<file path="src/rtl/fpmul_issue_arb_if.sv">
// Bundle between the fpmul issue arbiter and its environment: requesters,
// the shared multiplier and the result consumer.
interface fpmul_issue_arb_if #(
    parameter int NREQ = 4,
    parameter int TAGW = 4
);
    localparam int IDW = $clog2(NREQ);

    logic [NREQ-1:0]            req_valid;
    logic [NREQ-1:0]            req_ready;
    logic [NREQ-1:0][32:0]      req_A;
    logic [NREQ-1:0][32:0]      req_B;
    logic [NREQ-1:0]            req_copyA;
    logic [NREQ-1:0][2:0]       req_rmode;
    logic [NREQ-1:0][TAGW-1:0]  req_tag;
    logic                       flush;

    logic [32:0]                mul_A;
    logic [32:0]                mul_B;
    logic                       mul_copyA;
    logic [2:0]                 mul_rmode;
    logic                       mul_en;
    logic [32:0]                mul_res;
    logic [10:0]                mul_raise;

    logic                       res_valid;
    logic                       res_ready;
    logic [32:0]                res_data;
    logic [10:0]                res_raise;
    logic [IDW-1:0]             res_req_id;
    logic [TAGW-1:0]            res_tag;
    logic                       busy;

    modport master (
        output req_valid, req_A, req_B, req_copyA, req_rmode, req_tag, flush,
               mul_res, mul_raise, res_ready,
        input  req_ready, mul_A, mul_B, mul_copyA, mul_rmode, mul_en,
               res_valid, res_data, res_raise, res_req_id, res_tag, busy
    );

    modport slave (
        input  req_valid, req_A, req_B, req_copyA, req_rmode, req_tag, flush,
               mul_res, mul_raise, res_ready,
        output req_ready, mul_A, mul_B, mul_copyA, mul_rmode, mul_en,
               res_valid, res_data, res_raise, res_req_id, res_tag, busy
    );
endinterface

</file>
<file path="src/rtl/fpmul_issue_arb.sv">
// Round-robin issue of NREQ requesters into one fixed-latency FP multiplier,
// with in-flight tracking and a credit-protected result FIFO.
module fpmul_issue_arb #(
    parameter int NREQ       = 4,
    parameter int LAT        = 2,
    parameter int FIFO_DEPTH = 4,
    parameter int TAGW       = 4
) (
    input logic clk,
    input logic rst,
    fpmul_issue_arb_if.slave bus
);
    localparam int IDW = $clog2(NREQ);
    localparam int AW  = $clog2(FIFO_DEPTH);
    localparam int CW  = AW + 1;

    typedef struct packed {
        logic [32:0]     res;
        logic [10:0]     raise;
        logic [IDW-1:0]  id;
        logic [TAGW-1:0] tag;
    } ent_t;

    logic [IDW-1:0]             ptr;
    logic [LAT-1:0]             vld_pipe;
    logic [LAT-1:0][IDW-1:0]    id_pipe;
    logic [LAT-1:0][TAGW-1:0]   tag_pipe;
    ent_t                       mem [FIFO_DEPTH];
    logic [AW-1:0]              rd_ptr, wr_ptr;
    logic [CW-1:0]              fifo_cnt, infl_cnt;
    logic                       can_issue, gnt_any, fifo_wr, fifo_rd;
    logic [NREQ-1:0]            gnt;
    logic [IDW-1:0]             gnt_id;
    ent_t                       head;

    always_comb begin
        infl_cnt = '0;
        for (int s = 0; s < LAT; s++) infl_cnt = infl_cnt + CW'(vld_pipe[s]);
    end

    // Registered counts only: a same-cycle pop does not free a credit.
    assign can_issue = rst & ~bus.flush &
        (((CW+1)'(fifo_cnt) + (CW+1)'(infl_cnt)) < (CW+1)'(FIFO_DEPTH));

    always_comb begin
        int idx;
        gnt     = '0;
        gnt_id  = '0;
        gnt_any = 1'b0;
        idx     = 0;
        for (int k = 0; k < NREQ; k++) begin
            idx = int'(ptr) + k;
            if (idx >= NREQ) idx = idx - NREQ;
            if (can_issue && !gnt_any && bus.req_valid[idx]) begin
                gnt_any     = 1'b1;
                gnt[idx]    = 1'b1;
                gnt_id      = IDW'(idx);
            end
        end
    end

    assign bus.req_ready = gnt;
    assign bus.mul_en    = gnt_any;
    assign bus.mul_A     = gnt_any ? bus.req_A[gnt_id]     : '0;
    assign bus.mul_B     = gnt_any ? bus.req_B[gnt_id]     : '0;
    assign bus.mul_copyA = gnt_any & bus.req_copyA[gnt_id];
    assign bus.mul_rmode = gnt_any ? bus.req_rmode[gnt_id] : '0;

    always_ff @(posedge clk or negedge rst) begin
        if (!rst)         ptr <= '0;
        else if (gnt_any) ptr <= (gnt_id == IDW'(NREQ-1)) ? '0 : gnt_id + 1'b1;
    end

    always_ff @(posedge clk or negedge rst) begin
        if (!rst) begin
            vld_pipe <= '0;
            id_pipe  <= '0;
            tag_pipe <= '0;
        end else begin
            vld_pipe[0] <= gnt_any;
            id_pipe[0]  <= gnt_id;
            tag_pipe[0] <= bus.req_tag[gnt_id];
            for (int s = 1; s < LAT; s++) begin
                vld_pipe[s] <= vld_pipe[s-1] & ~bus.flush;
                id_pipe[s]  <= id_pipe[s-1];
                tag_pipe[s] <= tag_pipe[s-1];
            end
        end
    end

    // Last tracking stage lines up with mul_res/mul_raise.
    assign fifo_wr = vld_pipe[LAT-1] & ~bus.flush;
    assign fifo_rd = bus.res_valid & bus.res_ready & ~bus.flush;

    always_ff @(posedge clk) begin
        if (fifo_wr)
            mem[wr_ptr] <= '{res: bus.mul_res, raise: bus.mul_raise,
                             id: id_pipe[LAT-1], tag: tag_pipe[LAT-1]};
    end

    always_ff @(posedge clk or negedge rst) begin
        if (!rst) begin
            rd_ptr   <= '0;
            wr_ptr   <= '0;
            fifo_cnt <= '0;
        end else if (bus.flush) begin
            rd_ptr   <= '0;
            wr_ptr   <= '0;
            fifo_cnt <= '0;
        end else begin
            if (fifo_wr) wr_ptr <= wr_ptr + 1'b1;
            if (fifo_rd) rd_ptr <= rd_ptr + 1'b1;
            case ({fifo_wr, fifo_rd})
                2'b10:   fifo_cnt <= fifo_cnt + 1'b1;
                2'b01:   fifo_cnt <= fifo_cnt - 1'b1;
                default: fifo_cnt <= fifo_cnt;
            endcase
        end
    end

    assign head           = mem[rd_ptr];
    assign bus.res_valid  = (fifo_cnt != '0);
    assign bus.res_data   = head.res;
    assign bus.res_raise  = head.raise;
    assign bus.res_req_id = head.id;
    assign bus.res_tag    = head.tag;
    assign bus.busy       = (infl_cnt != '0) | (fifo_cnt != '0);
endmodule
</file>
<file path="src/flat_wrapper.sv">
// flat-port wrapper written by rule: the top's interface ports become plain ports
module fpmul_issue_arb_flat 
#(
    parameter int NREQ       = 4,
    parameter int LAT        = 2,
    parameter int FIFO_DEPTH = 4,
    parameter int TAGW       = 4
)
  (clk, rst, bus_req_valid, bus_req_A, bus_req_B, bus_req_copyA, bus_req_rmode, bus_req_tag, bus_flush, bus_mul_res, bus_mul_raise, bus_res_ready, bus_req_ready, bus_mul_A, bus_mul_B, bus_mul_copyA, bus_mul_rmode, bus_mul_en, bus_res_valid, bus_res_data, bus_res_raise, bus_res_req_id, bus_res_tag, bus_busy);
  fpmul_issue_arb_if #(.NREQ(NREQ), .TAGW(TAGW)) bus_i ();
  input logic clk;
  input logic rst;
  input wire logic [$bits(bus_i.req_valid)-1:0] bus_req_valid;
  input wire logic [$bits(bus_i.req_A)-1:0] bus_req_A;
  input wire logic [$bits(bus_i.req_B)-1:0] bus_req_B;
  input wire logic [$bits(bus_i.req_copyA)-1:0] bus_req_copyA;
  input wire logic [$bits(bus_i.req_rmode)-1:0] bus_req_rmode;
  input wire logic [$bits(bus_i.req_tag)-1:0] bus_req_tag;
  input wire logic [$bits(bus_i.flush)-1:0] bus_flush;
  input wire logic [$bits(bus_i.mul_res)-1:0] bus_mul_res;
  input wire logic [$bits(bus_i.mul_raise)-1:0] bus_mul_raise;
  input wire logic [$bits(bus_i.res_ready)-1:0] bus_res_ready;
  output wire logic [$bits(bus_i.req_ready)-1:0] bus_req_ready;
  output wire logic [$bits(bus_i.mul_A)-1:0] bus_mul_A;
  output wire logic [$bits(bus_i.mul_B)-1:0] bus_mul_B;
  output wire logic [$bits(bus_i.mul_copyA)-1:0] bus_mul_copyA;
  output wire logic [$bits(bus_i.mul_rmode)-1:0] bus_mul_rmode;
  output wire logic [$bits(bus_i.mul_en)-1:0] bus_mul_en;
  output wire logic [$bits(bus_i.res_valid)-1:0] bus_res_valid;
  output wire logic [$bits(bus_i.res_data)-1:0] bus_res_data;
  output wire logic [$bits(bus_i.res_raise)-1:0] bus_res_raise;
  output wire logic [$bits(bus_i.res_req_id)-1:0] bus_res_req_id;
  output wire logic [$bits(bus_i.res_tag)-1:0] bus_res_tag;
  output wire logic [$bits(bus_i.busy)-1:0] bus_busy;
  assign bus_i.req_valid = bus_req_valid;
  assign bus_i.req_A = bus_req_A;
  assign bus_i.req_B = bus_req_B;
  assign bus_i.req_copyA = bus_req_copyA;
  assign bus_i.req_rmode = bus_req_rmode;
  assign bus_i.req_tag = bus_req_tag;
  assign bus_i.flush = bus_flush;
  assign bus_i.mul_res = bus_mul_res;
  assign bus_i.mul_raise = bus_mul_raise;
  assign bus_i.res_ready = bus_res_ready;
  assign bus_req_ready = bus_i.req_ready;
  assign bus_mul_A = bus_i.mul_A;
  assign bus_mul_B = bus_i.mul_B;
  assign bus_mul_copyA = bus_i.mul_copyA;
  assign bus_mul_rmode = bus_i.mul_rmode;
  assign bus_mul_en = bus_i.mul_en;
  assign bus_res_valid = bus_i.res_valid;
  assign bus_res_data = bus_i.res_data;
  assign bus_res_raise = bus_i.res_raise;
  assign bus_res_req_id = bus_i.res_req_id;
  assign bus_res_tag = bus_i.res_tag;
  assign bus_busy = bus_i.busy;
  fpmul_issue_arb #(.NREQ(NREQ), .LAT(LAT), .FIFO_DEPTH(FIFO_DEPTH), .TAGW(TAGW)) u_core (.clk(clk), .rst(rst), .bus(bus_i));
endmodule
</file>
<file path="config.mk">
export PLATFORM = asap7
export DESIGN_NAME = fpmul_issue_arb_flat
export DESIGN_NICKNAME = d
export VERILOG_FILES = /design/src/rtl/fpmul_issue_arb_if.sv /design/src/rtl/fpmul_issue_arb.sv /design/src/flat_wrapper.sv
export SDC_FILE = /design/constraint.sdc
export NUM_CORES = 1
export LEC_CHECK = 0
export ABC_AREA = 1
export BUFFER_PORTS_ARGS = -buffer_cell BUFx2_ASAP7_75t_R
export CAP_MARGIN = 20
export CORE_UTILIZATION = 45
export CORNER = TC
export CTS_BUF_LIST = BUFx4_ASAP7_75t_R BUFx8_ASAP7_75t_R BUFx16f_ASAP7_75t_R
export CTS_CLUSTER_SIZE = 8
export DETAILED_ROUTE_END_ITERATION = 12
export PLACE_DENSITY = 0.71
export SYNTH_ARGS = -nofsm -noshare
export SYNTH_HDL_FRONTEND = slang
export SYNTH_SLANG_ARGS = --single-unit
</file>
<file path="constraint.sdc">
# times in ps, capacitances in fF
create_clock -name clk -period 920 [get_ports clk]
set_input_delay 46 -clock clk [delete_from_list [all_inputs] [get_ports clk]]
set_output_delay 46 -clock clk [all_outputs]
set_load 1 [all_outputs]
</file>
==> results.json, run 1 <==
{
  "status": "finished, final reports clean",
  "synth-main-ff-cell": "DFFHQNx1",
  "drive_gt1_share_pct": 27.3,
  "clkTransAtPathRegs_ps": 11,
  "grt-ovfl-total": 0,
  "final_hold_viol_count": 0,
  "clock_latency_ps": 99,
  "drt_iter0_markers": 368,
  "synth-seq-cells": 223,
  "synth_comb_area_leader": "compound AO/OA/AOI/OAI gates",
  "routabilityCongestion": 0.623,
  "grt_util_all_layers_pct": 11.8,
  "cellPowerDensity_nw_per_um2": 7450,
  "ff2ff_setup_slack_ps": 269,
  "crit_arrival_ps": 722,
  "io_pins": 475,
  "r2r-start": "u_core.ptr[0]",
  "setup-tns-final_ps": 0,
  "area_growth_pct": 21.3,
  "wirelength_um": 5870,
  "synth_area_um2": 223,
  "ys_async_sr_fraction_pct": 10.3,
  "cp_max_fo": 67,
  "cts.sinks": 223,
  "wire_per_inst_um": 2.21,
  "die_area_um2": 589,
  "initial_core_util_pct": 45.3,
  "cts_hold_buffers": 105,
  "setup_viol": 0,
  "hold_path.startpoint": "bus_flush",
  "die-height_um": 24.3,
  "yosysSeqAreaShare_pct": 30.0,
  "dr.pass1.iters": 4,
  "ys_warn_count": 1,
  "yosys-top-cells-count": "404 x AO21x1, 368 x AOI21x1, 324 x INVx1, 221 x NOR2x1, 200 x DFFHQNx1",
  "grt_pass1_vias": 17600,
  "rsz0062_at_grt": "no",
  "syn_inst": 1990,
  "htreeDepth": 1,
  "reg2reg_to": "u_core.tag_pipe[0]",
  "dr_wl_m3_um": 2680,
  "dp_hpwl_um": 4190,
  "synth_compound_area_share_pct": 44.0,
  "coreArea_um2": 493,
  "m2_length_um": 1960,
  "cp.required_ps": 874,
  "grt_pass1_wl_um": 9110,
  "yosysTopAreaCell": "DFFHQNx1",
  "final-instance-count-excl-fill": 2651,
  "ys_top_cells_by_area": "DFFHQNx1 26%, AOI21x1 19%, AO21x1 16%, NOR2x1 8.7%, OAI21x1 8.4%",
  "r2r_cells": 13,
  "period_share_pct": 83.5,
  "cts_resized": 0,
  "synth.top_cell.area_share_pct": 26.1,
  "drtAntennaViolNets": 0,
  "cts_setup_buffers": 0,
  "antenna_cells": 0,
  "max_freq_mhz": 1300,
  "critPathLaunchType": "register",
  "grt_max_degree": 104,
  "slew_violations": 0,
  "routed_via_density": 7.01,
  "synth-xor-area-share_pct": 0.287,
  "endpoint_kind": "primary output",
  "port_buffers": 474,
  "cts-root-buf": "BUFx8",
  "power.leakage_nw": 224,
  "synth-simple-area-share_pct": 12.8,
  "holdPathEnd": "u_core.rd_ptr[0]",
  "maxCapViolations": 0,
  "nets": 2832,
  "cts_made_buffers": 31,
  "synthAdderAreaFrac_pct": 0.0914,
  "slew_headroom_pct": 3.97,
  "fin_crit_ps": 768,
  "worst_slew_pin_slew_ps": 307,
  "ys_types": 30,
  "worstHoldPathCells": 4,
  "rows": 82,
  "drc": 0,
  "n_fill_cell": 2542,
  "crit_type": "reg2out",
  "skew_ps": 12.9,
  "avgSynthCellArea_um2": 0.112,
  "dr_wl_m4_um": 903,
  "dpl.cell_count": 2508,
  "cts_tree": "built",
  "clockBufferDepth": 3,
  "die_width_um": 24.3,
  "hp-class": "in2reg",
  "ir_worst_vdd_uv": 3460,
  "dr_total_vias": 18600,
  "post-synth-top-count-cell": "AO21x1"
}
[sequential cells by signal, summed over array words and instances (netlist names)]
| name | flops |
|---|---|
| u_core.vld_pipe | 2 |
| u_core.tag_pipe | 8 |
| u_core.mem | 200 |
| u_core.wr_ptr | 2 |
| u_core.rd_ptr | 2 |
| u_core.fifo_cnt | 3 |
| u_core.ptr | 2 |
| u_core.id_pipe | 4 |
[cell families (layout without fill, tap and decap cells)]
logic type                 after synthesis  after routing
DFF                                    223            223
buffers and inverters                  497            972
other                                    1             23
and+or+nand+nor                        321            321
xor gates and xnor gates                 4              4
AOI/OAI and AO/OA                      943            943
adders and majority gates                1              1
[area by class of cell]
cell class | count | area [um^2] | share of cell area (%)
Clock inverter | 1 | 0.146 | 0.0538
Inverter | 330 | 14.6 | 5.39
Tap cell | 164 | 4.78 | 1.77
Clock buffer | 36 | 10.0 | 3.70
Multi-Input combinational cell | 1269 | 128 | 47.1
Timing Repair Buffer | 605 | 45.7 | 16.9
Tie cell | 23 | 1.01 | 0.371
Sequential cell | 223 | 67.0 | 24.7
[per-layer routing]
metal  part of all wire (%)  global-route usage (%)  vias to the layer above
M1                        -                       -                     7403
M2                       33                    24.1                     9707
M3                       46                    22.6                     1204
M4                       15                    7.20                      257
M5                      5.4                    4.02                        2
M6                     0.14                   0.170                        4
M7                        0                       0                        -
[critical path, cell delays in order, from the launching register on]
cell and delay [ps]:
DFFASRHQNx1 124, INVx2 55, AND2x2 35, OAI21x1 18
NAND2x2 27, NOR2x1 21, NAND2x1 21, AO21x2 77
BUFx6f 78, AOI21x1 33, OAI21x1 21, AOI21x1 23
BUFx2 30
[worst max-delay path by stage]
stage                       start             to  slack (ps)  depth (start not counted)
global placement    u_core.ptr[0]  bus_mul_copyA         214                         13
finish              u_core.ptr[0]  bus_mul_B[20]         152                         12
floorplan           u_core.ptr[0]   bus_mul_A[0]         522                         14
CTS                 u_core.ptr[0]   bus_mul_A[3]         170                         13
detailed placement  u_core.ptr[0]   bus_mul_A[3]         277                         13
global route        u_core.ptr[0]  bus_mul_B[29]         134                         13
[where the power goes]
part	total (mW)	internal (mW)	leakage, nW	switching, mW
clock network	0.347	0.228	15.8	0.119
registers	0.508	0.446	47.6	0.0617
logic	1.16	0.491	161	0.672
total	2.02	1.17	224	0.852
[cells in the final DEF (no fill, tap or decap), types with 3 or more instances in the layout]
cell type,count
AOI21x1,368
OR3x1,4
BUFx2,580
BUFx16f,28
AND2x2,11
INVx2,6
OA21x2,8
BUFx8,3
XOR2x2,3
INVx1,322
BUFx3,11
NOR2x1,221
NAND2x1,66
AO21x1,403
OAI21x1,160
BUFx4,5
AND4x1,3
BUFx6f,11
AND3x1,12
DFFASRHQNx1,23
DFFHQNx1,200
TIEHIx1,23
[metrics by stage]
step	utilization [%]	hold slack (ps)	power, mW	instance area [um^2]	setup slack [ps]
2_1_floorplan	-	24.8	1.47	224	522
3_3_place_gp	51.2	46.8	1.65	252	214
3_5_place_dp	51.4	47.5	1.66	253	277
4_1_cts	55.0	0.494	2.02	271	170
5_1_grt	55.0	1.89	2.09	271	134
6_report	55.0	4.00	2.02	271	152
Note: power is estimated with default switching activity, not from simulation.
==> run 2: changes to the inputs <==
Clock period 920 ps to 780 ps, I/O delays scaled along.
==> results.json, run 2 (same netlist as run 1, synthesis figures left out) <==
{
  "cellPowerDensity_nw_per_um2": 8780,
  "final_hold_viol_count": 2,
  "status": "finished with violations",
  "wirelength_um": 5870,
  "ir_worst_vdd_uv": 5130,
  "dpl_cell_area_um2": 253,
  "initial_core_util_pct": 45.3,
  "crit_arrival_ps": 670,
  "drive_gt1_share_pct": 27.5,
  "m2_length_um": 1970,
  "routed_via_density": 6.94,
  "endpoint_kind": "primary output",
  "slew_headroom_pct": 6.74,
  "ff2ff_setup_slack_ps": 192,
  "htreeDepth": 1,
  "cts-root-buf": "BUFx8",
  "final_cell_mix": "585 x BUFx2, 403 x AO21x1, 368 x AOI21x1, 322 x INVx1, 221 x NOR2x1",
  "period_share_pct": 90.9,
  "startpoint": "u_core.ptr[0]",
  "cts.sinks": 223,
  "antenna_cells": 0,
  "violations": "hold timing",
  "grt_pass1_wl_um": 9120,
  "nets": 2839,
  "drt_iter0_markers": 385,
  "clock_latency_ps": 97,
  "max_freq_mhz": 1410,
  "cp.required_ps": 741,
  "hp-class": "in2async",
  "rows": 82,
  "drtAntennaViolNets": 0,
  "grt_pass1_vias": 17900,
  "area_growth_pct": 21.5,
  "routabilityCongestion": 0.619,
  "clkTransAtPathRegs_ps": 11,
  "final-instance-count-excl-fill": 2658,
  "top_register": "u_core.mem",
  "reg.largest.list": "u_core.mem x200, u_core.tag_pipe x8, u_core.id_pipe x4",
  "switchingPower_mw": 1.00,
  "cts_tree": "built",
  "cpMaxStageDelayCell": "DFFASRHQNx1",
  "dr_wl_m3_um": 2640,
  "largest_reg_flops": 200,
  "grt_max_degree": 101,
  "grt_util_all_layers_pct": 11.8,
  "whs_ps": -0.506,
  "skew_ps": 11.2,
  "fin_crit_ps": 709,
  "r2r-start": "u_core.ptr[0]",
  "final_common_cell": "BUFx2",
  "wire_per_inst_um": 2.21,
  "io_pins": 475,
  "grt-ovfl-total": 0,
  "die-height_um": 24.3,
  "internal-power_mw": 1.38,
  "slew_violations": 0,
  "setup-tns-final_ps": 0,
  "fin_area_um2": 271,
  "drc": 0,
  "swShare_pct": 42.1,
  "r2r_cells": 13,
  "die_width_um": 24.3,
  "cts_resized": 0,
  "dp_hpwl_um": 4240,
  "path_cells": "INVx2, AND2x2, OAI21x1, NAND2x2, NOR2x1, NAND2x1, NAND2x1, BUFx10, AOI21x1, OAI21x1, AOI21x1, BUFx2",
  "dpl.cell_count": 2510,
  "worst_slew_pin_slew_ps": 298,
  "combPwrFrac_pct": 57.6,
  "reg2reg_to": "u_core.tag_pipe[0]",
  "p_clk_share_pct": 17.1,
  "power.leakage_nw": 224,
  "coreArea_um2": 493,
  "cp_max_fo": 51,
  "dr_wl_m4_um": 920,
  "clockBufferDepth": 3,
  "crit_type": "reg2out",
  "pwr-share-seq_pct": 25.3,
  "rsz0062_at_grt": "no",
  "die_area_um2": 589,
  "cts_made_buffers": 31,
  "maxCapViolations": 0,
  "slowest_delay_ps": 130,
  "port_buffers": 474,
  "setup_viol": 0,
  "dr_total_vias": 18400,
  "dr.pass1.iters": 4,
  "critPathLaunchType": "register"
}
## run 2: timing repair
action	4_1_cts	5_1_grt
hold buffers	109	2
setup buffers	0	0
endpoints found under the hold margin	210	2
## run 2: metrics by stage
step           setup WS (ps)  util [%]  power [mW]
3_3_place_gp             206      51.4        1.95
6_report                70.7      55.1        2.38
4_1_cts                 87.6      55.1        2.38
5_1_grt                 49.5      55.1        2.47
3_5_place_dp             193      51.4        1.96
2_1_floorplan            389         -        1.73
## run 2: cell type report
| cell class | count | area, um^2 |
|---|---|---|
| Clock buffer | 37 | 10.1 |
| Fill cell | 2601 | 221 |
| Inverter | 330 | 14.6 |
| Multi-Input combinational cell | 1269 | 128 |
| Sequential cell | 223 | 67.0 |
| Tap cell | 164 | 4.78 |
| Tie cell | 23 | 1.01 |
| Timing Repair Buffer | 612 | 46.2 |
## run 2: power groups by stage
stage,clock network (mW),registers [mW],logic (mW)
3_5_place_dp,0,0.611,1.35
5_1_grt,0.423,0.610,1.44
2_1_floorplan,0,0.594,1.14
3_3_place_gp,0,0.609,1.34
4_1_cts,0.411,0.604,1.37
6_report,0.407,0.603,1.37
## run 2: metal layers
| metal | up-vias | GRT usage, % |
|---|---|---|
| M1 | 7417 | - |
| M2 | 9530 | 24.5 |
| M3 | 1208 | 22.3 |
| M4 | 264 | 7.34 |
| M5 | 10 | 3.92 |
| M6 | 8 | 0.489 |
| M7 | - | 0 |
## run 2: worst max-delay path: cells and delay by family (launching register included)
| family | cells | cell delay [ps] |
|---|---|---|
| AO/OA/AOI/OAI | 4 | 89 |
| flip-flops | 1 | 130 |
| buffers and inverters | 3 | 136 |
| AND/OR/NAND/NOR | 5 | 169 |
## run 2: how the worst max path moves through the flow
stage	end	slack, ps	cells past startpoint
after floorplan	bus_mul_A[0]	389	14
after global placement	bus_mul_A[20]	206	12
after detailed placement	bus_mul_B[16]	193	12
after CTS	bus_mul_B[16]	88	12
after global routing	bus_mul_B[12]	49	12
final	bus_mul_A[14]	71	12
==> run 3: changes to the inputs <==
Settings changed: CORE_ASPECT_RATIO set to 0.9, SLEW_MARGIN set to 10.
==> results.json, run 3 (same netlist as run 1, synthesis figures left out) <==
{
  "final_common_cell": "BUFx2",
  "status": "finished with violations",
  "setup_viol": 0,
  "grt_max_degree": 103,
  "grt-ovfl-total": 0,
  "ir_worst_vdd_uv": 4390,
  "regArea_um2": 67.0,
  "p_clk_share_pct": 17.1,
  "routed_via_density": 6.99,
  "largest_reg_flops": 200,
  "switchingPower_mw": 1.02,
  "power.leakage_nw": 228,
  "cellPowerDensity_nw_per_um2": 8780,
  "setup_slack_ps": 60.7,
  "drtAntennaViolNets": 0,
  "period_share_pct": 92.2,
  "slew_violations": 21,
  "hold_path.startpoint": "bus_mul_res[0]",
  "skew_ps": 10.9,
  "die_width_um": 25.5,
  "reg2reg_to": "u_core.tag_pipe[1]",
  "busiest_layer": "M2",
  "cts_made_buffers": 31,
  "coreArea_um2": 487,
  "place_ws_ps": 203,
  "internal-power_mw": 1.39,
  "maxCapViolations": 0,
  "swShare_pct": 42.2,
  "fin_crit_ps": 719,
  "grt_pass1_vias": 18000,
  "use_m4_pct": 6.86,
  "holdPathEnd": "u_core.mem[0][17]",
  "die_area_um2": 590,
  "crit_type": "reg2out",
  "top_register": "u_core.mem",
  "worst_slew_pin_slew_ps": 344,
  "final_cell_mix": "625 x BUFx2, 403 x AO21x1, 368 x AOI21x1, 322 x INVx1, 221 x NOR2x1",
  "clkTransAtPathRegs_ps": 11,
  "clock_latency_ps": 98,
  "wirelength_um": 6030,
  "endpoint_kind": "primary output",
  "io_pins": 475,
  "initial_core_util_pct": 45.8,
  "wire_per_inst_um": 2.24,
  "htreeDepth": 1,
  "critPathLaunchType": "register",
  "cp.required_ps": 741,
  "combPwrFrac_pct": 58.0,
  "r2r_cells": 13,
  "grt_pass1_wl_um": 9380,
  "slew_headroom_pct": -7.42,
  "cts-root-buf": "BUFx8",
  "drt_iter0_markers": 380,
  "ff2ff_setup_slack_ps": 233,
  "grt_util_all_layers_pct": 12.1,
  "setup-tns-final_ps": 0,
  "pwr-share-seq_pct": 24.9,
  "cts.sinks": 223,
  "worstHoldPathCells": 4,
  "cts_tree": "built",
  "r2r-start": "u_core.ptr[0]",
  "rows": 77,
  "drc": 0,
  "cp_max_fo": 76,
  "drive_gt1_share_pct": 28.9,
  "grt_use_m2_pct": 24.8,
  "multi_input_area_um2": 128,
  "violations": "slew limit",
  "m3_usage_pct": 23.5,
  "die-height_um": 23.1,
  "final_hold_viol_count": 0,
  "rsz0062_at_grt": "no",
  "nets": 2887,
  "port_buffers": 474,
  "dp_hpwl_um": 4390,
  "n_fill_cell": 2589,
  "area_growth_pct": 22.9,
  "antenna_cells": 0,
  "dr_total_vias": 18800,
  "clockBufferDepth": 3,
  "max_freq_mhz": 1390,
  "reg.largest.list": "u_core.mem x200, u_core.tag_pipe x8, u_core.id_pipe x4",
  "dr.pass1.iters": 4,
  "routabilityCongestion": 0.628,
  "hp-class": "in2reg",
  "crit_arrival_ps": 680
}
## run 3: changes by cell type in the layout (fill, tap and decap cells not counted)
cell and change:
BUFx10 -6, INVx8 +1, BUFx6f +5, BUFx3 +9, BUFx2 +40
## run 3: how the worst max path moves through the flow
stage	from	endpoint	slack, ps	cells after the start
3_3_place_gp	u_core.ptr[0]	bus_mul_B[15]	215	12
6_report	u_core.ptr[0]	bus_mul_B[15]	61	12
3_5_place_dp	u_core.ptr[0]	bus_mul_B[15]	203	12
4_1_cts	u_core.ptr[0]	bus_mul_B[15]	99	12
5_1_grt	u_core.ptr[0]	bus_mul_B[15]	65	12
2_1_floorplan	u_core.ptr[0]	bus_mul_A[0]	389	14
## run 3: repair_timing
item                                    CTS  global route
setup buffers                             0             0
endpoints found under the setup margin    0             0
hold buffers                            151             0
gates resized for setup                   0             0
hold endpoints to repair                210             0
## run 3: power by group through the flow
stage / clock [mW] / sequential (mW) / combinational [mW]
after floorplan: 0 / 0.594 / 1.14
after global placement: 0 / 0.606 / 1.35
after detailed placement: 0 / 0.607 / 1.36
after CTS: 0.416 / 0.600 / 1.39
after global routing: 0.429 / 0.606 / 1.46
final: 0.412 / 0.599 / 1.40
## run 3: area by class of cell
cell class / instances / share of cell area, %
repair buffers: 660 / 18.0
tie cells: 23 / 0.367
clock inverters: 1 / 0.0531
inverters: 330 / 5.32
well taps: 154 / 1.64
flip-flops and latches: 223 / 24.4
multi-input cells: 1269 / 46.5
clock buffers: 37 / 3.69
## run 3: per-layer routing
metal  routed length, um  vias to the layer above
M6                    14                        6
M2                  1980                     9751
M1                     -                     7514
M7                     0                        -
M5                   373                        4
M3                  2740                     1279
M4                   915                      292
## run 3: through the flow
stage | hold slack (ps) | cell area, um^2 | utilization (%) | power, mW | std cells
floorplan | 17.8 | 224 | - | 1.73 | 2012
global placement | 46.7 | 253 | 52.0 | 1.95 | 2508
detailed placement | 46.9 | 253 | 52.0 | 1.96 | 2508
CTS | 0.0697 | 274 | 56.3 | 2.40 | 2697
global route | 0.629 | 274 | 56.3 | 2.49 | 2697
finish | 2.61 | 274 | 56.3 | 2.41 | 2697
## run 3: worst max-delay path, cell delays in order, from the launching register on
cell,delay [ps]
DFFASRHQNx1,124
INVx2,54
AND2x2,35
OAI21x1,18
NAND2x2,26
OAI21x1,16
OAI21x1,16
NOR2x1,20
AOI21x1,26
BUFx6f,54
OAI21x1,43
AOI21x1,21
BUFx2,27
